### src/rtl/clk_divider_prog.sv
// rtl/clk_divider_prog.sv - multi-channel programmable clock divider with global phase sync
module clk_divider_prog #(
    parameter int NUM_CH = 4,
    parameter int CNT_W  = 8
) (
    input  logic                    clk,
    input  logic                    rst,
    input  logic [NUM_CH-1:0]       en,
    input  logic [NUM_CH*CNT_W-1:0] div_ratio,
    input  logic                    sync,
    output logic [NUM_CH-1:0]       clk_out,
    output logic [NUM_CH-1:0]       tick
);

    for (genvar i = 0; i < NUM_CH; i++) begin : g_ch
        logic [CNT_W-1:0] cnt;
        logic [CNT_W-1:0] ratio;
        logic [CNT_W-1:0] n_raw;
        logic [CNT_W-1:0] n_clamped;
        logic [CNT_W-1:0] high_len;
        logic [CNT_W-1:0] cnt_inc;
        logic             wrap;

        assign n_raw     = div_ratio[i*CNT_W +: CNT_W];
        // Ratios 0 and 1 cannot form a clock, so they behave as divide-by-2.
        assign n_clamped = (n_raw[CNT_W-1:1] == '0) ? CNT_W'(2) : n_raw;
        // ceil(R/2) written so it cannot overflow at R = 2^CNT_W-1.
        assign high_len  = (ratio >> 1) + {{(CNT_W-1){1'b0}}, ratio[0]};
        assign cnt_inc   = cnt + 1'b1;
        assign wrap      = sync || (cnt == ratio - 1'b1);

        always_ff @(posedge clk or negedge rst) begin
            if (!rst) begin
                cnt        <= CNT_W'(1);
                ratio      <= CNT_W'(2);
                clk_out[i] <= 1'b0;
                tick[i]    <= 1'b0;
            end else if (!en[i]) begin
                // Parking at R-1 makes the first enabled edge a wrap.
                cnt        <= n_clamped - 1'b1;
                ratio      <= n_clamped;
                clk_out[i] <= 1'b0;
                tick[i]    <= 1'b0;
            end else if (wrap) begin
                cnt        <= '0;
                ratio      <= n_clamped;
                clk_out[i] <= 1'b1;
                tick[i]    <= 1'b1;
            end else begin
                cnt        <= cnt_inc;
                clk_out[i] <= (cnt_inc < high_len);
                tick[i]    <= 1'b0;
            end
        end
    end

endmodule

### config.mk
export PLATFORM = ihp-sg13g2
export DESIGN_NAME = clk_divider_prog
export DESIGN_NICKNAME = d
export VERILOG_FILES = /design/src/rtl/clk_divider_prog.sv
export SDC_FILE = /design/constraint.sdc
export NUM_CORES = 1
export LEC_CHECK = 0
export BUFFER_PORTS_ARGS = -buffer_cell sg13g2_buf_2
export CAP_MARGIN = 20
export CORE_MARGIN = 20
export CORE_UTILIZATION = 35
export DETAILED_ROUTE_END_ITERATION = 12
export PLACE_DENSITY = 0.51
export SLEW_MARGIN = 10
export SYNTH_ARGS = -nofsm -noshare
export SYNTH_HDL_FRONTEND = slang
export SYNTH_SLANG_ARGS = --single-unit
export TNS_END_PERCENT = 100
### constraint.sdc
create_clock -name clk -period 2.3 [get_ports clk]
set_input_delay 0.345 -clock clk [delete_from_list [all_inputs] [get_ports clk]]
set_output_delay 0.345 -clock clk [all_outputs]
set_load 0.01 [all_outputs]
### ihp-sg13g2_excerpts/config.mk
# Some lines of ihp-sg13g2/config.mk
# The design's config.mk overrides what is set with ?=.
export DONT_USE_CELLS += \
sg13g2_lgcp_1 \
sg13g2_sighold \
sg13g2_slgcp_1 \
sg13g2_dfrbp_2
export IO_PLACER_V ?= Metal2
export IO_PLACER_H ?= Metal3
export CORE_MARGIN ?= 17.5
export PLACE_DENSITY ?= 0.65
export MIN_ROUTING_LAYER    ?= Metal2
export MAX_ROUTING_LAYER    ?= Metal5
### ihp-sg13g2_excerpts/tech.lef
# Some lines of ihp-sg13g2/lef/sg13g2_tech.lef
LAYER Metal2
  TYPE ROUTING ;
  DIRECTION VERTICAL ;
  PITCH 0.48 ;
  WIDTH 0.20 ;
END Metal2
LAYER Metal3
  TYPE ROUTING ;
  DIRECTION HORIZONTAL ;
  PITCH 0.42 ;
  WIDTH 0.20 ;
END Metal3
LAYER Metal4
  TYPE ROUTING ;
  DIRECTION VERTICAL ;
  PITCH 0.48 ;
  WIDTH 0.20 ;
END Metal4
LAYER Metal5
  TYPE ROUTING ;
  DIRECTION HORIZONTAL ;
  PITCH 0.42 ;
  WIDTH 0.20 ;
END Metal5
# Some lines of ihp-sg13g2/lef/sg13g2_stdcell.lef
SITE CoreSite
  CLASS CORE ;
  SIZE 0.48 BY 3.78 ;
END CoreSite
### ihp-sg13g2_excerpts/setRC.tcl
# Some lines of ihp-sg13g2/setRC.tcl
# Resistance in kohm and capacitance in pF, per um of wire. Final timing uses extracted values instead.
set_layer_rc -layer Metal2 -resistance 2.53519E-03 -capacitance 1.69121E-04
set_layer_rc -layer Metal3 -resistance 1.54329E-03 -capacitance 1.82832E-04
set_layer_rc -layer Metal4 -resistance 6.31424E-04 -capacitance 1.66454E-04
set_layer_rc -layer Metal5 -resistance 6.84051E-04 -capacitance 8.57431E-05
set_wire_rc -signal -resistance 2.07259E-03 -capacitance 1.73072E-04
set_wire_rc -clock -resistance 2.48603E-03 -capacitance 1.44812E-04
### ihp-sg13g2_excerpts/cells.lib
/* An excerpt, not the whole library; the values are those that the flow read. Cells: for some kinds
   of gate, the type with the most instances after synthesis (run 1). It also covers part of the
   worst setup path after layout (run 1). Delay tables are given for some arcs of that path, cut to
   the rows and columns near its slews and loads. Where several tables fit an arc's edges, the
   slowest sets its delay; tables that set no delay on this path are left out. Everything else is
   left out. */
/* ihp-sg13g2/lib/sg13g2_stdcell_typ_1p20V_25C.lib */
library (sg13g2_stdcell_typ_1p20V_25C) {
  delay_model : table_lookup;
  capacitive_load_unit (1,pf);
  leakage_power_unit : "1pW";
  time_unit : "1ns";
  voltage_unit : "1V";
  input_threshold_pct_fall : 50;
  input_threshold_pct_rise : 50;
  nom_temperature : 25;
  nom_voltage : 1.2;
  output_threshold_pct_fall : 50;
  output_threshold_pct_rise : 50;
  slew_lower_threshold_pct_fall : 20;
  slew_lower_threshold_pct_rise : 20;
  slew_upper_threshold_pct_fall : 80;
  slew_upper_threshold_pct_rise : 80;
  operating_conditions (sg13g2_stdcell_typ_1p20V_25C) {
    process : 1;
    temperature : 25;
    voltage : 1.2;
  }
  lu_table_template (TIMING_DELAY_7x7ds1) {
    variable_1 : input_net_transition;
    variable_2 : total_output_net_capacitance;
  }
  cell (sg13g2_a21o_1) {
    area : 12.7008;
    pin (X) {
      direction : "output";
      function : "((A1*A2)+B1)";
      timing () {
        related_pin : "B1";
        timing_sense : positive_unate;
        timing_type : combinational;
        when : "(A1 * !A2)";
        cell_rise (TIMING_DELAY_7x7ds1) {
          index_1 ("0.0186, 0.0966, 0.174");
          index_2 ("0.001, 0.0234, 0.039");
          values ( \
            "0.0528939, 0.119182, 0.162454", \
            "0.0869486, 0.154797, 0.198204", \
            "0.1082, 0.178382, 0.221807" \
          );
        }
      }
    }
    pin (A1) {
      direction : "input";
      capacitance : 0.00271758;
    }
    pin (A2) {
      direction : "input";
      capacitance : 0.00280734;
    }
    pin (B1) {
      direction : "input";
      capacitance : 0.00263163;
    }
  }
  cell (sg13g2_a21oi_1) {
    area : 9.072;
    cell_leakage_power : 114.477;
    pin (Y) {
      direction : "output";
      function : "!((A1*A2)+B1)";
    }
    pin (A1) {
      direction : "input";
      capacitance : 0.00301392;
    }
    pin (A2) {
      direction : "input";
      capacitance : 0.00304949;
    }
    pin (B1) {
      direction : "input";
      capacitance : 0.00287829;
    }
  }
  cell (sg13g2_buf_1) {
    area : 7.2576;
    pin (X) {
      direction : "output";
      function : "A";
      timing () {
        related_pin : "A";
        timing_sense : positive_unate;
        timing_type : combinational;
        cell_fall (TIMING_DELAY_7x7ds1) {
          index_1 ("0.0186, 0.0966, 0.174");
          index_2 ("0.039, 0.0648");
          values ( \
            "0.142774, 0.200168", \
            "0.177085, 0.234525", \
            "0.198522, 0.256115" \
          );
        }
      }
    }
    pin (A) {
      direction : "input";
      capacitance : 0.00226339;
    }
  }
  cell (sg13g2_dfrbpq_1) {
    area : 48.9888;
    cell_leakage_power : 510.516;
    pin (Q) {
      direction : "output";
      function : "IQ";
      timing () {
        related_pin : "CLK";
        timing_sense : non_unate;
        timing_type : rising_edge;
        cell_rise (TIMING_DELAY_7x7ds1) {
          index_1 ("0.0186, 0.0966, 0.174");
          index_2 ("0.039, 0.0648");
          values ( \
            "0.264872, 0.336742", \
            "0.303134, 0.374646", \
            "0.328671, 0.400172" \
          );
        }
      }
    }
    pin (CLK) {
      direction : "input";
      capacitance : 0.00276968;
    }
    pin (D) {
      direction : "input";
      capacitance : 0.00141962;
    }
    pin (RESET_B) {
      direction : "input";
      capacitance : 0.00508666;
    }
    ff (IQ,IQN) {
      clear : "RESET_B'";
      clocked_on : "CLK";
      next_state : "D";
    }
  }
  cell (sg13g2_mux2_1) {
    area : 18.144;
    pin (X) {
      direction : "output";
      function : "(!S*A0)+(S*A1)";
      timing () {
        related_pin : "S";
        timing_sense : negative_unate;
        timing_type : combinational;
        when : "(A0 * !A1)";
        cell_fall (TIMING_DELAY_7x7ds1) {
          index_1 ("0.0966, 0.174");
          index_2 ("0.001, 0.0234");
          values ( \
            "0.171992, 0.237997", \
            "0.193266, 0.259153" \
          );
        }
      }
    }
    pin (A0) {
      direction : "input";
      capacitance : 0.00278055;
    }
    pin (A1) {
      direction : "input";
      capacitance : 0.00288461;
    }
    pin (S) {
      direction : "input";
      capacitance : 0.00505031;
    }
  }
  cell (sg13g2_nand2b_2) {
    area : 14.5152;
    pin (Y) {
      direction : "output";
      function : "!(!A_N*B)";
      timing () {
        related_pin : "B";
        timing_sense : negative_unate;
        timing_type : combinational;
        cell_fall (TIMING_DELAY_7x7ds1) {
          index_1 ("0.174, 0.3294, 0.6408");
          index_2 ("0.001, 0.0468");
          values ( \
            "0.0602434, 0.206255", \
            "0.0761152, 0.262702", \
            "0.099079, 0.347005" \
          );
        }
      }
    }
    pin (A_N) {
      direction : "input";
      capacitance : 0.00219968;
    }
    pin (B) {
      direction : "input";
      capacitance : 0.00561566;
    }
  }
  cell (sg13g2_nor2_1) {
    area : 7.2576;
    cell_leakage_power : 82.9235;
    pin (Y) {
      direction : "output";
      function : "!(A+B)";
    }
    pin (A) {
      direction : "input";
      capacitance : 0.00304068;
    }
    pin (B) {
      direction : "input";
      capacitance : 0.00291906;
    }
  }
  cell (sg13g2_nor4_2) {
    area : 21.7728;
    pin (Y) {
      direction : "output";
      function : "!(A+B+C+D)";
      timing () {
        related_pin : "A";
        timing_sense : negative_unate;
        timing_type : combinational;
        cell_rise (TIMING_DELAY_7x7ds1) {
          index_1 ("0.0186, 0.0966");
          index_2 ("0.001, 0.0468, 0.078");
          values ( \
            "0.111204, 0.386114, 0.570494", \
            "0.13666, 0.41212, 0.597162" \
          );
        }
      }
    }
    pin (A) {
      direction : "input";
      capacitance : 0.00575888;
    }
    pin (B) {
      direction : "input";
      capacitance : 0.00571716;
    }
    pin (C) {
      direction : "input";
      capacitance : 0.00567206;
    }
    pin (D) {
      direction : "input";
      capacitance : 0.00553397;
    }
  }
  cell (sg13g2_o21ai_1) {
    area : 9.072;
    cell_leakage_power : 126.64;
    pin (Y) {
      direction : "output";
      function : "!((A1+A2)*B1)";
    }
    pin (A1) {
      direction : "input";
      capacitance : 0.00337155;
    }
    pin (A2) {
      direction : "input";
      capacitance : 0.0033406;
    }
    pin (B1) {
      direction : "input";
      capacitance : 0.00320963;
    }
  }
  cell (sg13g2_or3_1) {
    area : 12.7008;
    pin (X) {
      direction : "output";
      function : "(A+B+C)";
      timing () {
        related_pin : "C";
        timing_sense : positive_unate;
        timing_type : combinational;
        cell_fall (TIMING_DELAY_7x7ds1) {
          index_1 ("0.0966, 0.174, 0.3294");
          index_2 ("0.001, 0.0234");
          values ( \
            "0.141305, 0.216676", \
            "0.164365, 0.241043", \
            "0.199386, 0.278259" \
          );
        }
      }
    }
    pin (A) {
      direction : "input";
      capacitance : 0.00259423;
    }
    pin (B) {
      direction : "input";
      capacitance : 0.00252763;
    }
    pin (C) {
      direction : "input";
      capacitance : 0.00240308;
    }
  }
  cell (sg13g2_xnor2_1) {
    area : 14.5152;
    cell_leakage_power : 194.767;
    pin (Y) {
      direction : "output";
      function : "!(A^B)";
    }
    pin (A) {
      direction : "input";
      capacitance : 0.00562179;
    }
    pin (B) {
      direction : "input";
      capacitance : 0.00508831;
    }
  }
}
# The excerpt's cells in the synthesized netlist (run 1)
[synth_cell_usage]
columns = ["cell", "n", "area_um2"]
rows = [
  ["o21ai_1", 99, 898.1],
  ["dfrbpq_1", 72, 3527.2],
  ["nor2_1", 61, 442.7],
  ["a21oi_1", 55, 499.0],
  ["xnor2_1", 48, 696.7],
  ["buf_1", 40, 290.3],
  ["mux2_1", 38, 689.5],
  ["a21o_1", 20, 254.0],
  ["or3_1", 8, 101.6],
  ["nand2b_2", 4, 58.1],
  ["nor4_2", 3, 65.3],
  ["other types (28)", 375, 3818.7],
  ["total", 823, 11341.2],
]

# Slew, load and delay along the final worst setup path (run 1)
# With extracted wires. A load is pins plus wire; the timer also models wire resistance, so a delay can differ from the table's value at that load.
[layout_launch]
kind = "reg2reg"
launch_clock_arrival_ns = 0.2971
[layout_arcs]
columns = ["cell", "pins", "edge_in_out", "input_wire_delay_ns", "input_slew_ns", "fanout", "load_pF", "arc_delay_ns"]
rows = [
  ["dfrbpq_1", "CLK to Q", "rise to rise", 0.0000, 0.0283, 8, 0.0489, 0.2967],
  ["nand2b_2", "B to Y", "rise to fall", 0.0009, 0.2029, 5, 0.0275, 0.1518],
  ["or3_1", "C to X", "fall to fall", 0.0003, 0.1234, 2, 0.0111, 0.1833],
  ["nor3_1", "C to Y", "fall to rise", 0.0001, 0.0582, 1, 0.0071, 0.1233],
  ["mux2_1", "S to X", "rise to fall", 0.0001, 0.1317, 1, 0.0070, 0.1992],
  ["nor4_2", "A to Y", "fall to rise", 0.0001, 0.0457, 3, 0.0188, 0.2266],
  ["nor3_2", "C to Y", "rise to fall", 0.0002, 0.2134, 8, 0.0326, 0.1346],
  ["buf_1", "A to X", "fall to fall", 0.0002, 0.1006, 8, 0.0484, 0.1988],
  ["nor3_1", "C to Y", "fall to rise", 0.0007, 0.1545, 1, 0.0036, 0.1171],
  ["a21o_1", "B1 to X", "rise to rise", 0.0000, 0.1031, 1, 0.0022, 0.0925],
]
[layout_capture]
arrival_ns = 2.0236
t_required_ns = 2.4822
slack_ns = 0.4586

==> summary.md, run 1 <==
| Metric | Value |
|---|---|
| GRT overflow | 0 |
| Placement Rows | 46 |
| Final ANT Viol Nets | 0 |
| Tapcells | 0 |
| Initial antenna violation count | 0 |
| Proportion of power drawn by combinational gates | 0.164 |
| ANT cells | 0 |
| Clock transition at path regs | 30 ps |
| CP top delay family | simple AND/OR/NAND/NOR gates |
| CTS tree | built |
| H-tree depth | 4 |
| Crit Reg-Reg Startpoint | g_ch[2].ratio[1] |
| Nets | 895 |
| Cts bufs inserted | 17 |
| NetSw | 0.000913 W |
| GP Congestion | 0.520 |
| Cell count after synthesis | 823 |
| Initial Util | 0.363 |
| DP Area | 11300 um2 |
| Synth top area cells | dfrbpq_1 31%, o21ai_1 7.9%, xnor2_1 6.1%, mux2_1 6.1%, a21oi_1 4.4% |
| Metal3 WL | 9430 um |
| Cts repair resizes | 0 |
| Status | finished, violations left |
| Critical path's largest stage delay | 300 ps |
| Pin count of the biggest net entering global routing | 17 |
| Avg Inst Size Synth | 13.8 um2 |
| Slew HR | 0.808 |
| Clk buf depth | 2 |
| Tot GR Track Use | 0.0630 |
| Hold wc startpoint | en[2] |
| Worst EP arrival | 2020 ps |
| Clock Latency Late Sink | 300 ps |
| Worst path most repeated cell | nor3_1 |
| Max IR drop VDD | 4.93 mV |
| Area delta synth->final | 6.51% |
| Layout cell share with drive strength beyond 1 | 0.101 |
| Setup TNS Final | 0 ps |
| DRC | 0 |
| Internal power | 0.00315 W |
| Drt initial violations | 270 |
| I/O pins | 47 |
| Most frequent cells after synthesis | 99 x o21ai_1, 72 x dfrbpq_1, 61 x nor2_1 |
| Clk sinks | 72 |
| Fmax | 543 MHz |
| CP endpoint kind | register |
| Top-count cell post-synth | o21ai_1 |
| Total Die Area | 48400 um2 |
| Setup Skew | 2.24 ps |
| Synthesized Nets | 862 |
| Wire per inst | 25.9 um |
| Metal4 WL | 688 um |
| Worst EP required | 2480 ps |
| Core area | 31200 um2 |
| Synth Cell Area | 11300 um2 |
| Yosys top cell by area | dfrbpq_1 |
| Cell area after layout | 12100 um2 |
| Top_reg_cell synth | dfrbpq_1 |
| HPWL Detailed | 17800 um |
| Post CTS Setup Buffer Count | 0 |
| Register share of total power | 0.466 |
| Via density | 6.74 |
| Top-area cell type share of the netlist area | 0.311 |
| Final Hold Viols | 0 |
| Final period util | 0.801 |
| Root Buffer Master | buf_8 |
| Die Height | 220 um |
| Die W | 220 um |
| Leak Pwr | 1250 nW |
| Crit path from | g_ch[2].ratio[1] |
| Cell variety after synth | 39 |
| Final period demand of the worst path | 1840 ps |
| Yosys warnings | 1 |
| Buf/Inv on CP | 1 |
| Final wirelength | 22300 um |
| Failing checks | max-fanout violations |
| Largest fanout on the critical path | 8 |
| Fin. max-slew vios | 0 |
| Fraction of power spent switching nets | 0.225 |
| Via count | 5810 |
| Pwr dens | 336 nW/um2 |
| First-pass GRT wire length | 36300 um |
| Hold-fix buffers, CTS | 0 |
| # port buffers | 46 |
| Drt pass-1 iters | 5 |
| Kind of critical path | register to register |
| Wl on Metal2 | 12200 um |
| Setup crit start kind | register |
| Max-fanout violation count | 1 |
| Synth Register Bits | 72 |
| Clock share of power | 0.370 |
| Hold Path Class | input port to register |
| Max-Cap Viols | 0 |
| Setup Viol. Count Final | 0 |
| Number of global-route vias before repair | 5789 |
| RSZ-0062 raised after global routing | false |
| CP Cell Sequence | nand2b_2, or3_1, nor3_1, mux2_1, nor4_2, nor3_2, buf_1, nor3_1, a21o_1 |
| Critical-path top delay cell | dfrbpq_1 |
| Post-synthesis sequential area ratio | 0.311 |
| Slew @ Worst Pin | 481 ps |
| Fill cells | 2007 |
-- state kept, by name, summed over array words and instances (netlist names) --
register and flops:
clk_out 4, g_ch.cnt 32, g_ch.ratio 32, tick 4
-- kinds of logic (layout without fill, tap and decap cells) --
kind of cell / count (synthesis) / in the layout / synth area share
multiplexers: 38 / 38 / 0.0608
buffers and inverters: 118 / 157 / 0.0912
flip-flops: 72 / 72 / 0.311
AND/OR/NAND/NOR: 311 / 311 / 0.256
AO/OA/AOI/OAI: 213 / 213 / 0.190
XOR/XNOR: 71 / 71 / 0.0909
-- metal layers --
metal / part of all wire / GRT usage
Metal2: 0.55 / 0.167
Metal3: 0.42 / 0.0930
Metal4: 0.031 / 0.000732
Metal5: 0.00099 / 0
-- power by group through the flow --
stage | Combinational, W | Sequential [W] | Clock, W
after global placement | 0.000652 | 0.00190 | 0
after global routing | 0.000739 | 0.00191 | 0.00158
final | 0.000666 | 0.00189 | 0.00150
after floorplan | 0.000588 | 0.00184 | 0
after CTS | 0.000665 | 0.00190 | 0.00153
after detailed placement | 0.000661 | 0.00191 | 0
-- final timing paths --
kind	endpoint	cells after the start	slack, ps
max in group asynchronous	g_ch[1].ratio[0]	4	1470
worst max register to register	g_ch[2].ratio[1]	9	460
worst min register to register	g_ch[0].ratio[5]	1	320
worst max-delay path	g_ch[2].ratio[1]	9	460
worst min-delay path	g_ch[2].cnt[4]	2	240
min in group asynchronous	g_ch[3].cnt[4]	1	260
-- layout by cell type (no fill, tap or decap), drive strengths merged, types with 14 or more instances in the layout --
cell type | synthesis | routed
buf | 82 | 113
o21ai | 99 | 99
dfrbpq | 72 | 72
nor2 | 64 | 64
a21oi | 58 | 58
xnor2 | 48 | 48
inv | 36 | 44
nand2 | 42 | 42
nor3 | 39 | 39
mux2 | 38 | 38
nand2b | 32 | 32
nor2b | 27 | 27
nand3 | 26 | 26
xor2 | 23 | 23
and2 | 21 | 21
a21o | 20 | 20
a221oi | 19 | 19
a22oi | 17 | 17
nor4 | 14 | 14
-- through the flow --
step	hold slack (ps)	std cells	utilization	power, W	setup slack [ps]
after CTS	219	862	0.387	0.00409	449
after detailed placement	314	837	0.362	0.00257	463
after floorplan	330	823	-	0.00242	851
after global placement	311	837	0.362	0.00256	459
final	241	862	0.387	0.00406	459
after global routing	216	862	0.387	0.00423	248
-- area by class of cell --
class,instances,area (um2),area share
Clock buffer,17,749,0.0620
Clock inverter,8,43.5,0.00360
Inverter,36,198,0.0164
Multi-Input combinational cell,633,6780,0.561
Sequential cell,72,3530,0.292
Timing Repair Buffer,96,782,0.0647
Power figures use the tool's default switching activity.
==> run 2: changes to the inputs <==
- clock period: 2.3 -> 1.8 ns (I/O delays scaled with it)
==> run 2 against run 1 <==
The flow still finishes with violations (max-fanout violations). Die area is the same. Non-clock buffer count grew 13. Maximum frequency grew 12%. Clock power grew 28%. Worst setup slack lost 300 ps. Clock-buffer cell count is the same. Clock skew grew 1.1 ps. Via count grew 1.1%. Utilization grew 0.37 points. Power grew 28%. Combinational power grew 29%. Critical path type unchanged.
==> summary.md, run 2 (synthesized netlist as in run 1, its figures left out) <==
| Metric | Value |
|---|---|
| Worst EP arrival | 1820 ps |
| Crit path from | g_ch[2].ratio[0] |
| Internal power | 0.00403 W |
| Pwr dens | 427 nW/um2 |
| Fill cells | 1971 |
| Hold wc startpoint | en[2] |
| Hold Path Class | input port to register |
| Clock transition at path regs | 30 ps |
| Initial antenna violation count | 0 |
| Tot GR Track Use | 0.0636 |
| GRT Metal3 Usage | 0.0965 |
| Final wirelength | 22600 um |
| Setup Skew | 3.36 ps |
| Drt pass-1 iters | 5 |
| GRT overflow | 0 |
| Largest fanout on the critical path | 7 |
| Final ANT Viol Nets | 0 |
| DP Worst Slack | 121 ps |
| Biggest regs | g_ch.cnt (32), g_ch.ratio (32) |
| H-tree depth | 4 |
| Root Buffer Master | buf_8 |
| Total power | 0.00521 W |
| Register share of total power | 0.465 |
| FF-to-FF path depth | 8 |
| Slew HR | 0.864 |
| Cts repair resizes | 0 |
| GP Congestion | 0.520 |
| Die W | 220 um |
| Fraction of power spent switching nets | 0.226 |
| Clock Latency Late Sink | 290 ps |
| Kind of critical path | register to register |
| First-pass GRT wire length | 36600 um |
| Initial Util | 0.363 |
| I/O pins | 47 |
| NetSw | 0.00117 W |
| Tapcells | 0 |
| Layout cell share with drive strength beyond 1 | 0.105 |
| Setup TNS Final | 0 ps |
| Final Hold Viols | 0 |
| Via density | 6.71 |
| Drt initial violations | 305 |
| DRC | 0 |
| Status | finished, violations left |
| Grt Metal4 use | 0.00110 |
| Crit Reg-Reg Startpoint | g_ch[2].ratio[0] |
| WHS | 146 ps |
| Hold path cells | 2 |
| Leak Pwr | 1250 nW |
| Metal2 usage | 0.164 |
| RSZ-0062 raised after global routing | false |
| # port buffers | 46 |
| CP endpoint kind | register |
| Worst EP required | 1980 ps |
| Total Die Area | 48400 um2 |
| Gr busiest metal | Metal2 |
| Clk sinks | 72 |
| Commonest non-fill, non-tap cell in the layout | o21ai_1 |
| Failing checks | max-fanout violations |
| Hold-fix buffers, CTS | 0 |
| Fmax | 610 MHz |
| Most frequent cells in the layout | 99 x o21ai_1, 72 x dfrbpq_1, 61 x nor2_1 |
| HPWL Detailed | 17800 um |
| Clock share of power | 0.370 |
| Placement Rows | 46 |
| CTS tree | built |
| Setup Viol. Count Final | 0 |
| Max IR drop VDD | 4.80 mV |
| Clk buf depth | 2 |
| Final period util | 0.911 |
| Post CTS Setup Buffer Count | 0 |
| Final period demand of the worst path | 1640 ps |
| Pin count of the biggest net entering global routing | 17 |
| Slew @ Worst Pin | 340 ps |
| Core area | 31200 um2 |
| Fin. max-slew vios | 0 |
| Nets | 908 |
| Cts bufs inserted | 17 |
| Final setup margin | 161 ps |
| Max-fanout violation count | 1 |
| Die Height | 220 um |
| Setup crit start kind | register |
| Max-Cap Viols | 0 |
| Area delta synth->final | 7.52% |
| ANT cells | 0 |
| Number of global-route vias before repair | 5866 |
| Proportion of power drawn by combinational gates | 0.165 |
| Wire per inst | 25.8 um |
| Via count | 5873 |
## run 2: cell count changes in the layout (fill, tap and decap cells not counted), sizes merged
cell / previous run / this run
buf: 113 / 126
## run 2: worst max-delay path: stages, from the launching register on
cell	delay (ps)
dfrbpq_1	170
nand2b_2	140
or3_1	170
nor3_1	130
mux2_1	200
nor4_2	250
nor3_2	150
buf_1	170
mux2_1	160
## run 2: cell type report
| class | count | area [um2] | area share |
|---|---|---|---|
| multi-input cells | 633 | 6780 | 0.556 |
| clock buffers | 17 | 749 | 0.0614 |
| inverters | 36 | 198 | 0.0162 |
| repair buffers | 109 | 896 | 0.0735 |
| flip-flops and latches | 72 | 3530 | 0.289 |
| clock inverters | 8 | 43.5 | 0.00357 |
## run 2: final timing paths
| check | endpoint | slack (ps) |
|---|---|---|
| max | g_ch[2].ratio[7] | 160 |
| max reg2reg | g_ch[2].ratio[7] | 160 |
| min reg2reg | g_ch[1].ratio[0] | 320 |
| min | g_ch[2].cnt[4] | 150 |
| min in group asynchronous | g_ch[2].cnt[1] | 210 |
| max in group asynchronous | clk_out[1] | 1060 |
## run 2: power by group through the flow
stage	registers (W)	clock network, W	logic, W
after global routing	0.00244	0.00203	0.000961
after floorplan	0.00235	0	0.000751
after global placement	0.00243	0	0.000842
after CTS	0.00242	0.00195	0.000859
after detailed placement	0.00244	0	0.000853
final	0.00242	0.00192	0.000860
## run 2: metrics by stage
stage	std cells	instance area [um2]	util
2_1_floorplan	823	11300	-
3_3_place_gp	848	11400	0.365
3_5_place_dp	848	11400	0.365
4_1_cts	873	12200	0.390
5_1_grt	875	12200	0.391
6_report	875	12200	0.391
## run 2: routing by layer
metal | routed length [um] | vias to the layer above
Metal5 | 3 | -
Metal4 | 746 | 2
Metal3 | 9700 | 170
Metal2 | 12100 | 2703
Metal1 | - | 2998
==> run 3: changes to the inputs <==
- BUFFER_PORTS_ARGS: -buffer_cell sg13g2_buf_2 -> default
- DONT_BUFFER_PORTS: default -> 1
- PLACE_DENSITY: 0.51 -> 0.49
- SKIP_LAST_GASP: default -> 1
==> run 3 against run 2 <==
The flow still finishes with violations (max-fanout violations). Power decreased by 1.3%. Clock power about the same. Cell count decreased by 6.9%. Cell area decreased by 4.0%. Non-clock buffer count decreased by 60. First-iteration DRC count increased by 9.8%. Sequential share of layout area increased by 1.2 points. Flip-flop and latch count unchanged. Utilization decreased by 1.6 points. Register-to-register slack got worse by 20 ps. Worst setup slack got worse by 20 ps. Highest routed layer is now Metal4.
==> summary.md, run 3 (synthesized netlist as in run 1, its figures left out) <==
| Metric | Value |
|---|---|
| Pin count of the biggest net entering global routing | 73 |
| Area of the multi-input gates | 6780 um2 |
| Worst path most repeated cell | o21ai_1 |
| First-pass GRT wire length | 35800 um |
| Cts bufs inserted | 17 |
| DP Worst Slack | 161 ps |
| Cts repair resizes | 0 |
| Hold Path Class | input port to register |
| Final setup margin | 141 ps |
| Cell area after layout | 11700 um2 |
| Largest fanout on the critical path | 6 |
| Clk sinks | 72 |
| Drt initial violations | 335 |
| GP Congestion | 0.501 |
| Setup TNS Final | 0 ps |
| Final wirelength | 22900 um |
| DP Area | 10900 um2 |
| Nets | 848 |
| Setup Skew | 3.60 ps |
| DRC | 0 |
| Area delta synth->final | 3.25% |
| Fmax | 603 MHz |
| Via density | 6.88 |
| Post CTS Setup Buffer Count | 0 |
| Placement Rows | 46 |
| CP endpoint kind | register |
| Clock transition at path regs | 30 ps |
| Max-fanout violation count | 1 |
| Kind of critical path | register to register |
| Failing checks | max-fanout violations |
| H-tree depth | 4 |
| Final period demand of the worst path | 1660 ps |
| Wire per inst | 28.1 um |
| Max-Cap Viols | 0 |
| Status | finished, violations left |
| Cell total after placement | 788 |
| Initial antenna violation count | 0 |
| Via count | 5611 |
| Buf/Inv on CP | 1 |
| Tapcells | 0 |
| Worst EP required | 1980 ps |
| Most frequent cells in the layout | 99 x o21ai_1, 72 x dfrbpq_1, 61 x nor2_1 |
| I/O pins | 47 |
| Initial Util | 0.363 |
| Leak Pwr | 1270 nW |
| RSZ-0062 raised after global routing | false |
| Tot GR Track Use | 0.0636 |
| Root Buffer Master | buf_8 |
| ANT cells | 0 |
| Clock Latency Late Sink | 310 ps |
| Critical path's largest stage delay | 280 ps |
| Final ANT Viol Nets | 0 |
| Final Hold Viols | 0 |
| Die W | 220 um |
| Pwr dens | 439 nW/um2 |
| Fill cells | 2033 |
| GRT overflow | 0 |
| Critical-path top delay cell | dfrbpq_1 |
| Slew HR | 0.874 |
| Total Die Area | 48400 um2 |
| Slew @ Worst Pin | 317 ps |
| Total power | 0.00514 W |
| Die Height | 220 um |
| Drt pass-1 iters | 5 |
| Post-route insts no fill | 815 |
| Commonest non-fill, non-tap cell in the layout | o21ai_1 |
| Max IR drop VDD | 4.97 mV |
| Worst EP arrival | 1830 ps |
| Layout cell share with drive strength beyond 1 | 0.0540 |
| CP top delay family | simple AND/OR/NAND/NOR gates |
| CP Cell Sequence | buf_1, nand3b_1, or3_1, nor3_2, or2_1, o21ai_1, nand4_1, nand3_1, o21ai_1 |
| Seq. cell area | 3530 um2 |
| CTS tree | built |
| # port buffers | 0 |
| Core area | 31200 um2 |
| HPWL Detailed | 17500 um |
| Setup Viol. Count Final | 0 |
| Number of global-route vias before repair | 5530 |
| Setup crit start kind | register |
| Fin. max-slew vios | 0 |
| Final period util | 0.922 |
| Clk buf depth | 2 |
| Biggest regs | g_ch.cnt (32), g_ch.ratio (32) |
## run 3: cell count changes in the layout (fill, tap and decap cells not counted)
cell and delta:
buf_2 -50, buf_8 +1, dlygate4sd3_1 +2, buf_1 -14, buf_4 +1
## run 3: worst paths after layout
kind | endpoint | start | cells past startpoint | slack, ps
min in group asynchronous | g_ch[3].ratio[3] | rst | 0 | 80
max in group asynchronous | g_ch[0].ratio[6] | rst | 0 | 1670
worst max register to register | clk_out[1] | g_ch[1].ratio[2] | 9 | 140
worst min register to register | g_ch[1].ratio[0] | g_ch[1].ratio[0] | 2 | 320
worst max-delay path | clk_out[1] | g_ch[1].ratio[2] | 9 | 140
worst min-delay path | g_ch[1].cnt[5] | en[1] | 1 | 50
## run 3: layout make-up
cell class / instances / area share
Clock buffer: 17 / 0.0640
Clock inverter: 8 / 0.00372
Timing Repair Buffer: 49 / 0.0352
Multi-Input combinational cell: 633 / 0.579
Sequential cell: 72 / 0.301
Inverter: 36 / 0.0169
## run 3: report_power, final
group | switching [W] | total [W] | internal [W]
Sequential | 0.000128 | 0.00243 | 0.00230
Clock | 0.000598 | 0.00194 | 0.00134
Combinational | 0.000410 | 0.000769 | 0.000359
Total | 0.00114 | 0.00514 | 0.00400
## run 3: routing by layer
layer	vias to the layer above	wire [um]	global-route usage	share of wire
Metal1	2877	-	-	-
Metal2	2594	12300	0.161	0.54
Metal3	140	9950	0.0993	0.44
Metal4	0	632	0.000641	0.028
Metal5	-	0	0	0
## run 3: per-stage QoR
stage,hold slack (ps),utilization
global placement,309,0.349
detailed placement,309,0.349
finish,52.6,0.375
CTS,32.3,0.374
global route,2.40,0.375
floorplan,330,-
## run 3: timing repair
item                       in CTS  in global routing
setup endpoints to repair       0                  0
hold buffers                    0                  2
hold endpoints to repair        0                  5
